### config.mk
export PLATFORM = asap7
export DESIGN_NAME = aes_job_arbiter_flat
export DESIGN_NICKNAME = d
export VERILOG_FILES = /design/src/rtl/aes_job_arbiter_if.sv /design/src/rtl/aes_job_arbiter.sv /design/src/flat_wrapper.sv
export SDC_FILE = /design/constraint.sdc
export NUM_CORES = 1
export LEC_CHECK = 0
export BUFFER_PORTS_ARGS = -buffer_cell BUFx4_ASAP7_75t_R
export CORE_MARGIN = 0.5
export CORE_UTILIZATION = 45
export CORNER = TC
export CTS_CLUSTER_SIZE = 8
export DETAILED_ROUTE_END_ITERATION = 16
export PLACE_DENSITY = 0.72
export SLEW_MARGIN = 5
export SYNTH_ARGS = -nofsm -noshare
export SYNTH_HDL_FRONTEND = slang
export SYNTH_SLANG_ARGS = --single-unit
export TNS_END_PERCENT = 50
### constraint.sdc
# times in ps, capacitances in fF
create_clock -name clk -period 720 [get_ports clk]
set_input_delay 72 -clock clk [delete_from_list [all_inputs] [get_ports clk]]
set_output_delay 72 -clock clk [all_outputs]
set_load 0.5 [all_outputs]
### src/rtl/aes_job_arbiter_if.sv
// Handshake bundle between the job requesters / AES core and the job arbiter.
// master: environment side (requesters and core); slave: the arbiter itself.
interface aes_job_arbiter_if #(
  parameter int unsigned NUM_REQ   = 4,
  parameter int unsigned REQ_IDX_W = 2
);

  // Requester side
  logic [NUM_REQ-1:0]   req_valid;
  logic [2*NUM_REQ-1:0] req_mode;
  logic [NUM_REQ-1:0]   req_enc_dec;
  logic [NUM_REQ-1:0]   req_ready;
  logic [NUM_REQ-1:0]   rsp_valid;
  logic [1:0]           rsp_status;

  // Core side
  logic                 core_start;
  logic [1:0]           core_mode;
  logic                 core_enc_dec;
  logic [3:0]           core_round_amount;
  logic [REQ_IDX_W-1:0] core_sel;
  logic                 core_done;
  logic                 core_flush;
  logic                 busy;

  modport master (
    output req_valid, req_mode, req_enc_dec, core_done,
    input  req_ready, rsp_valid, rsp_status, core_start, core_mode, core_enc_dec,
           core_round_amount, core_sel, core_flush, busy
  );

  modport slave (
    input  req_valid, req_mode, req_enc_dec, core_done,
    output req_ready, rsp_valid, rsp_status, core_start, core_mode, core_enc_dec,
           core_round_amount, core_sel, core_flush, busy
  );

endinterface

### src/rtl/aes_job_arbiter.sv
// Round-robin job arbiter sharing one AES round FSM/datapath among NUM_REQ requesters.
// Flow per job: IDLE -> GRANT -> LAUNCH -> BUSY -> RESP (illegal mode skips the core).
// Optional BUSY watchdog with core flush is enabled by defining AES_ARB_TIMEOUT_EN.
module aes_job_arbiter #(
  parameter int unsigned NUM_REQ        = 4,
  parameter int unsigned REQ_IDX_W      = 2,
  parameter int unsigned TIMEOUT_CYCLES = 1023
) (
  input  logic             clk,
  input  logic             reset,
  aes_job_arbiter_if.slave bus
);

  // Elaboration-time parameter sanity checks
  if (NUM_REQ < 2 || NUM_REQ > 8) begin : g_bad_num_req
    $error("NUM_REQ must be in 2..8");
  end
  if (REQ_IDX_W != $clog2(NUM_REQ)) begin : g_bad_idx_w
    $error("REQ_IDX_W must equal clog2(NUM_REQ)");
  end
  if (TIMEOUT_CYCLES < 1 || TIMEOUT_CYCLES > 65535) begin : g_bad_timeout
    $error("TIMEOUT_CYCLES must fit the 16-bit watchdog counter");
  end

  typedef enum logic [2:0] {
    StIdle,
    StGrant,
    StLaunch,
    StBusy,
    StResp
  } state_e;

  localparam logic [1:0] StatusOk      = 2'b00;
  localparam logic [1:0] StatusBadMode = 2'b01;
  localparam logic [1:0] StatusTimeout = 2'b10;

  state_e               state_q, state_d;
  logic [REQ_IDX_W-1:0] rr_ptr_q, rr_ptr_d;
  logic [REQ_IDX_W-1:0] sel_q, sel_d;
  logic [1:0]           mode_q, mode_d;
  logic                 enc_dec_q, enc_dec_d;
  logic [3:0]           round_q, round_d;
  logic [1:0]           status_q, status_d;

  logic                 grant_found;
  logic [REQ_IDX_W-1:0] grant_idx;
  logic [REQ_IDX_W-1:0] cand;
  logic [1:0]           grant_mode;
  logic                 tmo_hit;

`ifdef AES_ARB_TIMEOUT_EN
  logic [15:0] tmo_cnt_q, tmo_cnt_d;

  // Counter value is the number of BUSY cycles already elapsed before this one
  assign tmo_hit = (tmo_cnt_q == 16'(TIMEOUT_CYCLES - 1));

  // Watchdog next-state: cleared while launching, counts every BUSY cycle
  always_comb begin
    tmo_cnt_d = tmo_cnt_q;
    if (state_q == StLaunch) begin
      tmo_cnt_d = '0;
    end else if (state_q == StBusy) begin
      tmo_cnt_d = tmo_cnt_q + 16'd1;
    end
  end

  // Watchdog counter register
  always_ff @(posedge clk) begin
    if (!reset) begin
      tmo_cnt_q <= '0;
    end else begin
      tmo_cnt_q <= tmo_cnt_d;
    end
  end
`else
  assign tmo_hit = 1'b0;
`endif

  // Round-robin search: first valid requester starting at rr_ptr, wrapping mod NUM_REQ
  always_comb begin
    grant_found = 1'b0;
    grant_idx   = '0;
    cand        = '0;
    for (int unsigned i = 0; i < NUM_REQ; i++) begin
      cand = REQ_IDX_W'((32'(rr_ptr_q) + i) % NUM_REQ);
      if (!grant_found && bus.req_valid[cand]) begin
        grant_found = 1'b1;
        grant_idx   = cand;
      end
    end
    grant_mode = bus.req_mode[{grant_idx, 1'b0} +: 2];
  end

  // Next-state logic and latching of the granted job's fields
  always_comb begin
    state_d   = state_q;
    rr_ptr_d  = rr_ptr_q;
    sel_d     = sel_q;
    mode_d    = mode_q;
    enc_dec_d = enc_dec_q;
    round_d   = round_q;
    status_d  = status_q;

    unique case (state_q)
      StIdle: begin
        if (grant_found) begin
          sel_d     = grant_idx;
          mode_d    = grant_mode;
          enc_dec_d = bus.req_enc_dec[grant_idx];
          rr_ptr_d  = (grant_idx == REQ_IDX_W'(NUM_REQ - 1)) ? '0 : grant_idx + 1'b1;
          unique case (grant_mode)
            2'b00:   round_d = 4'd10;
            2'b01:   round_d = 4'd12;
            2'b10:   round_d = 4'd14;
            default: round_d = 4'd0;
          endcase
          state_d = StGrant;
        end
      end
      StGrant: begin
        if (mode_q == 2'b11) begin
          status_d = StatusBadMode;
          state_d  = StResp;
        end else begin
          state_d = StLaunch;
        end
      end
      StLaunch: begin
        state_d = StBusy;
      end
      StBusy: begin
        // Done beats the watchdog when both land in the same cycle
        if (bus.core_done) begin
          status_d = StatusOk;
          state_d  = StResp;
        end else if (tmo_hit) begin
          status_d = StatusTimeout;
          state_d  = StResp;
        end
      end
      StResp: begin
        state_d = StIdle;
      end
      default: begin
        state_d = StIdle;
      end
    endcase
  end

  // State and latched-job registers
  always_ff @(posedge clk) begin
    if (!reset) begin
      state_q   <= StIdle;
      rr_ptr_q  <= '0;
      sel_q     <= '0;
      mode_q    <= '0;
      enc_dec_q <= 1'b0;
      round_q   <= '0;
      status_q  <= '0;
    end else begin
      state_q   <= state_d;
      rr_ptr_q  <= rr_ptr_d;
      sel_q     <= sel_d;
      mode_q    <= mode_d;
      enc_dec_q <= enc_dec_d;
      round_q   <= round_d;
      status_q  <= status_d;
    end
  end

  // Output decode from the registered state
  always_comb begin
    bus.req_ready  = '0;
    bus.rsp_valid  = '0;
    bus.rsp_status = 2'b00;
    bus.core_start = 1'b0;
    bus.core_flush = 1'b0;
    bus.busy       = (state_q != StIdle);
    if (state_q == StGrant) begin
      bus.req_ready[sel_q] = 1'b1;
    end
    if (state_q == StLaunch) begin
      bus.core_start = 1'b1;
    end
    if (state_q == StBusy && tmo_hit && !bus.core_done) begin
      bus.core_flush = 1'b1;
    end
    if (state_q == StResp) begin
      bus.rsp_valid[sel_q] = 1'b1;
      bus.rsp_status       = status_q;
    end
  end

  assign bus.core_mode         = mode_q;
  assign bus.core_enc_dec      = enc_dec_q;
  assign bus.core_round_amount = round_q;
  assign bus.core_sel          = sel_q;

endmodule
### src/flat_wrapper.sv
// flat-port wrapper written by rule: the top's interface ports become plain ports
module aes_job_arbiter_flat 
#(
  parameter int unsigned NUM_REQ        = 4,
  parameter int unsigned REQ_IDX_W      = 2,
  parameter int unsigned TIMEOUT_CYCLES = 1023
)
  (clk, reset, bus_req_valid, bus_req_mode, bus_req_enc_dec, bus_core_done, bus_req_ready, bus_rsp_valid, bus_rsp_status, bus_core_start, bus_core_mode, bus_core_enc_dec, bus_core_round_amount, bus_core_sel, bus_core_flush, bus_busy);
  aes_job_arbiter_if #(.NUM_REQ(NUM_REQ), .REQ_IDX_W(REQ_IDX_W)) bus_i ();
  input  logic clk;
  input  logic reset;
  input wire logic [$bits(bus_i.req_valid)-1:0] bus_req_valid;
  input wire logic [$bits(bus_i.req_mode)-1:0] bus_req_mode;
  input wire logic [$bits(bus_i.req_enc_dec)-1:0] bus_req_enc_dec;
  input wire logic [$bits(bus_i.core_done)-1:0] bus_core_done;
  output wire logic [$bits(bus_i.req_ready)-1:0] bus_req_ready;
  output wire logic [$bits(bus_i.rsp_valid)-1:0] bus_rsp_valid;
  output wire logic [$bits(bus_i.rsp_status)-1:0] bus_rsp_status;
  output wire logic [$bits(bus_i.core_start)-1:0] bus_core_start;
  output wire logic [$bits(bus_i.core_mode)-1:0] bus_core_mode;
  output wire logic [$bits(bus_i.core_enc_dec)-1:0] bus_core_enc_dec;
  output wire logic [$bits(bus_i.core_round_amount)-1:0] bus_core_round_amount;
  output wire logic [$bits(bus_i.core_sel)-1:0] bus_core_sel;
  output wire logic [$bits(bus_i.core_flush)-1:0] bus_core_flush;
  output wire logic [$bits(bus_i.busy)-1:0] bus_busy;
  assign bus_i.req_valid = bus_req_valid;
  assign bus_i.req_mode = bus_req_mode;
  assign bus_i.req_enc_dec = bus_req_enc_dec;
  assign bus_i.core_done = bus_core_done;
  assign bus_req_ready = bus_i.req_ready;
  assign bus_rsp_valid = bus_i.rsp_valid;
  assign bus_rsp_status = bus_i.rsp_status;
  assign bus_core_start = bus_i.core_start;
  assign bus_core_mode = bus_i.core_mode;
  assign bus_core_enc_dec = bus_i.core_enc_dec;
  assign bus_core_round_amount = bus_i.core_round_amount;
  assign bus_core_sel = bus_i.core_sel;
  assign bus_core_flush = bus_i.core_flush;
  assign bus_busy = bus_i.busy;
  aes_job_arbiter #(.NUM_REQ(NUM_REQ), .REQ_IDX_W(REQ_IDX_W), .TIMEOUT_CYCLES(TIMEOUT_CYCLES)) u_core (.clk(clk), .reset(reset), .bus(bus_i));
endmodule
==> results of run 1 <==
report_power, final:
group,internal [W],leakage [nW],switching (W),total (W)
Clock,0.00000682,0.341,0.00000778,0.0000146
Sequential,0.0000293,3.16,0.00000502,0.0000343
Combinational,0.0000243,14.5,0.0000194,0.0000438
Total,0.0000604,18.0,0.0000322,0.0000927
metal layers:
metal	track usage, %	wire length [um]
M2	18.1	123
M3	16.5	155
M4	2.70	18
M5	2.06	8
M6	0	0
M7	0	0
flip-flops by register name, summed over array words and instances, names as in the netlist:
| register | flops |
|---|---|
| u_core.bus.core_enc_dec | 1 |
| u_core.bus.core_mode | 2 |
| u_core.bus.core_round_amount | 3 |
| u_core.bus.core_sel | 2 |
| u_core.rr_ptr_q | 2 |
| u_core.state_q | 3 |
| u_core.status_q | 1 |
worst max-delay path, stage by stage, from the launching register on:
cell	delay, ps
DFFHQNx1	85
INVx1	30
AO21x2	41
AO221x1	57
AO221x1	38
OA211x2	41
AOI221x1	17
worst min-delay path by stage:
stage,from,to,slack (ps),depth (start not counted)
after floorplan,u_core.bus.core_round_amount[1]$_SDFFE_PN0P_,u_core.bus.core_round_amount[1]$_SDFFE_PN0P_,57,1
after global placement,u_core.bus.core_round_amount[1]$_SDFFE_PN0P_,u_core.bus.core_round_amount[1]$_SDFFE_PN0P_,61,1
after detailed placement,u_core.bus.core_round_amount[1]$_SDFFE_PN0P_,u_core.bus.core_round_amount[1]$_SDFFE_PN0P_,60,1
after CTS,reset,u_core.bus.core_mode[0]$_SDFFE_PN0P_,61,2
after global routing,reset,u_core.status_q[0]$_SDFFE_PN0P_,61,2
final,reset,u_core.status_q[0]$_SDFFE_PN0P_,61,2
cell type report:
type                    count  area, um^2
clock buffers               4       0.335
fillers                   210        14.6
inverters                  19       0.831
multi-input cells          97        10.6
flip-flops and latches     14        4.08
well taps                  44        1.28
tie cells                   3       0.131
repair buffers             37        3.78
layout by cell type, fill, tap and decap left out, types with 2 or more instances in the layout:
cell / instances
OAI21x1: 2
AOI211x1: 2
OR3x1: 4
NAND2x1: 6
XNOR2x2: 2
AOI22x1: 2
AO21x2: 2
AO221x1: 6
TIELOx1: 3
DFFHQNx1: 14
NOR2x1: 4
OA211x2: 9
BUFx4: 37
AND2x2: 19
AOI21x1: 2
AND4x1: 3
OA21x2: 3
BUFx2: 3
OR4x1: 2
AND3x1: 19
INVx1: 19
AOI221x1: 3
cells by family after synthesis:
group	count (synthesis)
simple gates	60
other cells	1
xor+xnor	3
buf+inv	30
compound gates	34
flops	14
metrics by stage:
step / instances / power, W / utilization, %
finish: 218 / 0.0000927 / 59.1
global route: 218 / 0.0000962 / 59.1
CTS: 218 / 0.0000931 / 59.1
detailed placement: 214 / 0.0000792 / 58.1
global placement: 214 / 0.0000787 / 58.1
floorplan: 144 / 0.0000697 / -
==> impl_results.md, run 1 <==
* Vias/cell at roughly 6.1
* Adder-cell share of the synthesized area at 0%
* Maximum vdd ir drop at approximately 0.98 mV
* Sequential area share after synthesis at approximately 25%
* DRT iter0 DRCs at 45
* Total CTS buffers at 3
* Hold buffers post-CTS at 0
* Fraction of layout cells with a size suffix above 1 at between 40% and 50%
* Synthesized flop and latch total at 14
* Drt drc at 0
* Core area at 35.6 um^2
* Slew headroom at 65.1%
* Initial core utilization at between 40% and 50%
* Clock tree from TritonCTS: built
* Area delta synth->final at 27.1%
* Post-synthesis compound-gate area fraction at between 20% and 30%
* Simple-gate portion of the synthesized area at between 30% and 40%
* Post-CTS Setup Bufs at 0
* Worst EP required at around 750 ps
* IO Port Bufs at 37
* Xor/xnor share of the synthesized area at about 2.9%
* Post-synthesis cell count at between 100 and 150
* Clock Skews at approximately 3.5 ps
* DP Wirelength at between 200 and 300 um
* FF-to-FF End: u_core.bus.core_round_amount[3]$_SDFFE_PN0P_
* Final ANT Viol Nets at 0
* GRT Total Usage at under 10%
* Post-DP Area at 20.7 um^2
* Yosys top cell by area: DFFHQNx1
* Top_reg_cell synth: DFFHQNx1
* Setup ws final at approximately 390 ps
* Synth area leaders: DFFHQNx1, AND2x2, AND3x1, OA211x2, AO221x1
* Min-delay worst type: input pin to flip-flop
* Maximum clock rate at about 3.1 GHz
* First-pass GRT wire length at between 500 and 600 um
* DR WL/cell at 1.40 um
* Worst Setup Start Kind: flip-flop
* Setup crit start: u_core.rr_ptr_q[1]$_SDFFE_PN0P_
* Grt total ovfl at 0
* Final hold violations at 0
* Clock Pin Slew Worst Setup and Hold Paths at approximately 28 ps
* Period Utilization, post-route at a little under half
* IO Pins at 41
* Placement Setup Slack at between 300 and 400 ps
* Via count at between 1000 and 1500
* Die H at between 7 and 8 um
* Yosys cell types at 31
* Unrepaired setup endpoints after global routing: false
* Final wirelength at 305 um
* Synthesized cell area at approximately 17 um^2
* Pwr/cell area at approximately 4400 nW/um^2
* Synth warn at 1
* Final GP Congestion at roughly 0.49
* Top-area cell type share of the netlist area at between 20% and 30%
* Reg2Reg Setup Slack at slightly below 400 ps
* Critical Path AT at 355 ps
* Fin Hold WS at 61.4 ps
* Maximum buffer depth of the clock tree at 2
* Max Fanout on Critical Path at 9
* Fin crit period at between 300 and 400 ps
* Reg-to-reg critical path startpoint: u_core.rr_ptr_q[1]$_SDFFE_PN0P_
* Avg Cell Area, Syn at between 0.1 and 0.15 um^2
* CP endpoint kind: flip-flop
* Post-synth ARST share at 0%
* Leak Pwr at 18.0 nW
* Largest net degree at the start of global routing at 14
* Final #Nets at 194
* Slew at the pin closest to its max-slew limit at roughly 110 ps
* Vias in the first global route at about 1300
* CTS HTree Levels at 1
* Ant. Diodes at 0
* R2R depth at 6
* Final setup viols at 0
* Setup TNS at 0 ps
* Design Area, Final at between 20 and 25 um^2
* Worst Setup EP: u_core.bus.core_round_amount[3]$_SDFFE_PN0P_
* Die W at between 7 and 8 um
* Cell Rows at 22
* Clock sink count at 14
* Root Driver: BUFx2
* Max Transition Viols Final at 0
* Worst-Skew Late Latency at 43 ps
* Resized cells post-CTS at 0
* Largest family of logic cells by synthesized area: simple AND/OR/NAND/NOR gates
* Max-Cap Viols at 0
* Crit Path Category: flip-flop to flip-flop
* Drt pass-1 iters at 4
* Status: finished, final reports clean
* Total Die Area at 49.9 um^2
* Commonest cells in the netlist: AND2x2, AND3x1, INVx1
No activity file was read; power rests on OpenSTA's default activity.
==> run 2, diff against run 1 <==
Settings changed: PLACE_DENSITY 0.72 to 0.75.
Clock period 720 ps to 280 ps, I/O delays scaled along.
==> impl_results.md, run 2 (synthesis results as in run 1) <==
* DR WL/cell at 1.38 um (-1.4%)
* Cell Rows at 22 (unchanged)
* CP endpoint kind: flip-flop
* Max Transition Viols Final at 0 (unchanged)
* DP Wirelength at 264 um (+3.5%)
* Worst Setup Start Kind: flip-flop
* Grt total ovfl at 0 (unchanged)
* CTS HTree Levels at 1 (unchanged)
* Final GP Congestion at 0.499 (+1.6%)
* Die H at 7.06 um (unchanged)
* WL M3 at 156 um (+0.65%)
* Worst-Skew Late Latency at 42 ps (about the same)
* Critical Path AT at 315 ps (-40 ps)
* Final wirelength at 313 um (+2.6%)
* Seq. cell area at 4.08 um^2 (unchanged)
* Setup ws final at 3.30 ps (-390 ps)
* Die W at 7.06 um (unchanged)
* Clock sink count at 14 (unchanged)
* Comb power frac at 53.0% (+5.8 points)
* Drt pass-1 iters at 2 (-2)
* Pwr/cell area at 11100 nW/um^2 (+150%)
* Core area at 35.6 um^2 (unchanged)
* Clock tree from TritonCTS: built
* Worst EP required at 318 ps (-430 ps)
* Reg-to-reg critical path startpoint: u_core.rr_ptr_q[1]$_SDFFE_PN0P_
* GRT Total Usage at 8.33% (+0.21 points)
* Most frequent cells in the layout: BUFx4, AND3x1, AND2x2, INVx1, DFFHQNx1
* Tot Pwr at 0.000245 W (+160%)
* Vias in the first global route at 1333 (+3.0%)
* Setup crit start: u_core.rr_ptr_q[1]$_SDFFE_PN0P_
* Fraction of layout cells with a size suffix above 1 at 49.2% (+3.8 points)
* Final design utilization at 61.9% (+2.9 points)
* Maximum clock rate at 3.61 GHz (+18%)
* Largest net degree at the start of global routing at 14 (unchanged)
* Ant. Diodes at 0 (unchanged)
* Worst path cell trace: AND2x4 -> AO21x2 -> AO221x1 -> BUFx6f -> AND2x2 -> OR3x1 -> AO32x1
* Maximum vdd ir drop at 2.89 mV (+190%)
* DRT iter0 DRCs at 39 (-13%)
* Drt drc at 0 (unchanged)
* Total CTS buffers at 3 (unchanged)
* Crit Path Category: flip-flop to flip-flop
* Slowest stage delay, CP at 72 ps (-14 ps)
* Total Die Area at 49.9 um^2 (unchanged)
* Design Area, Final at 22.0 um^2 (+4.9%)
* Multi-input logic area at 10.7 um^2 (+1.2%)
* Max-Cap Viols at 0 (unchanged)
* Final #Nets at 204 (+5.2%)
* Unrepaired setup endpoints after global routing: true
* Sequential group share of total power at 35.1% (-1.9 points)
* Fillers at 220 (+4.8%)
* Maximum buffer depth of the clock tree at 2 (unchanged)
* Clock Skews at 3.13 ps (-0.376 ps)
* Post-DP Area at 21.4 um^2 (+3.7%)
* Via count at 1390 (+4.9%)
* Final setup viols at 0 (unchanged)
* Most common cell after layout, fill and taps aside: BUFx4
* Period Utilization, post-route at 98.8% (+53 points)
* Area delta synth->final at 33.2%
* Leak Pwr at 19.4 nW (+7.8%)
* Placement Setup Slack at 2.98 ps (-392 ps)
* Slew headroom at 76.3% (+11 points)
* Root Driver: BUFx2
* Critical path's slowest cell: DFFHQNx1
* Initial core utilization at 46.5% (unchanged)
* WL M2 at 117 um (-4.9%)
* Status: finished, final reports clean
* Min-delay worst type: input pin to flip-flop
* Clock Pin Slew Worst Setup and Hold Paths at 25 ps (-3 ps)
* IO Port Bufs at 37 (unchanged)
* Final hold violations at 0 (unchanged)
* Max Fanout on Critical Path at 7 (-2)
* Fin crit period at 277 ps (-49.9 ps)
* IO Pins at 41 (unchanged)
* Switching pwr at 0.0000844 W (+160%)
* Clock share of power at 11.9% (-3.8 points)
* First-pass GRT wire length at 531 um (+1.5%)
* Hold Startpoint: reset
* M4 wire len at 26 um (+44%)
* Slew at the pin closest to its max-slew limit at 75.9 ps (-35.9 ps)
* Internal Power at 0.000161 W (+170%)
* Final ANT Viol Nets at 0 (unchanged)
* Switch share at 34.4% (-0.40 points)
* Hold buffers post-CTS at 0 (unchanged)
* Vias/cell at 6.12 (+0.75%)
-- run 2: path summary, 6_finish.rpt --
path                                                                      to  slack [ps]  cells after the start
worst max register to register          u_core.bus.core_enc_dec$_SDFFE_PN0P_           3                      7
worst max-delay path                    u_core.bus.core_enc_dec$_SDFFE_PN0P_           3                      7
worst min-delay path                         u_core.status_q[0]$_SDFFE_PN0P_          20                      2
worst min register to register  u_core.bus.core_round_amount[1]$_SDFFE_PN0P_          62                      1
-- run 2: cell type report --
type	count	share of cell area (%)
Tie cell	3	0.595
Clock buffer	3	0.992
Multi-Input combinational cell	97	48.6
Timing Repair Buffer	47	21.6
Sequential cell	14	18.5
Inverter	19	3.84
Tap cell	44	5.82
-- run 2: critical path: cells and delay by family (launching register included) --
family,cells,cell delay (ps)
buf+inv,1,24
compound gates,3,98
simple gates,3,77
flops,1,72
-- run 2: per-layer routing --
metal	track usage, %	vias to the layer above	share of wire [%]
M1	-	576	-
M2	17.4	719	37
M3	17.0	72	50
M4	2.62	23	8.3
M5	3.59	0	3.8
M6	0	0	0
M7	0	-	0
-- run 2: power groups by stage --
stage                     sequential (W)  clock (W)  combinational, W
after floorplan                0.0000840          0         0.0000951
after global placement         0.0000884          0          0.000124
after detailed placement       0.0000887          0          0.000125
after CTS                      0.0000862  0.0000295          0.000125
after global routing           0.0000869  0.0000311          0.000136
final                          0.0000862  0.0000293          0.000130
-- run 2: repair_timing --
| item | 4_1_cts | 5_1_grt |
|---|---|---|
| hold endpoints to repair | 0 | 0 |
| setup buffers | 0 | 2 |
| gates resized for setup | 0 | 3 |
| setup endpoints to repair | 0 | 5 |
-- run 2: per-stage QoR --
stage / hold WS (ps) / setup TNS (ps) / std cells
after floorplan: 51.4 / -8.67 / 144
after global placement: 60.7 / 0 / 222
after detailed placement: 61.1 / 0 / 222
after CTS: 18.1 / 0 / 225
after global routing: 18.6 / -1.57 / 227
final: 19.9 / 0 / 227
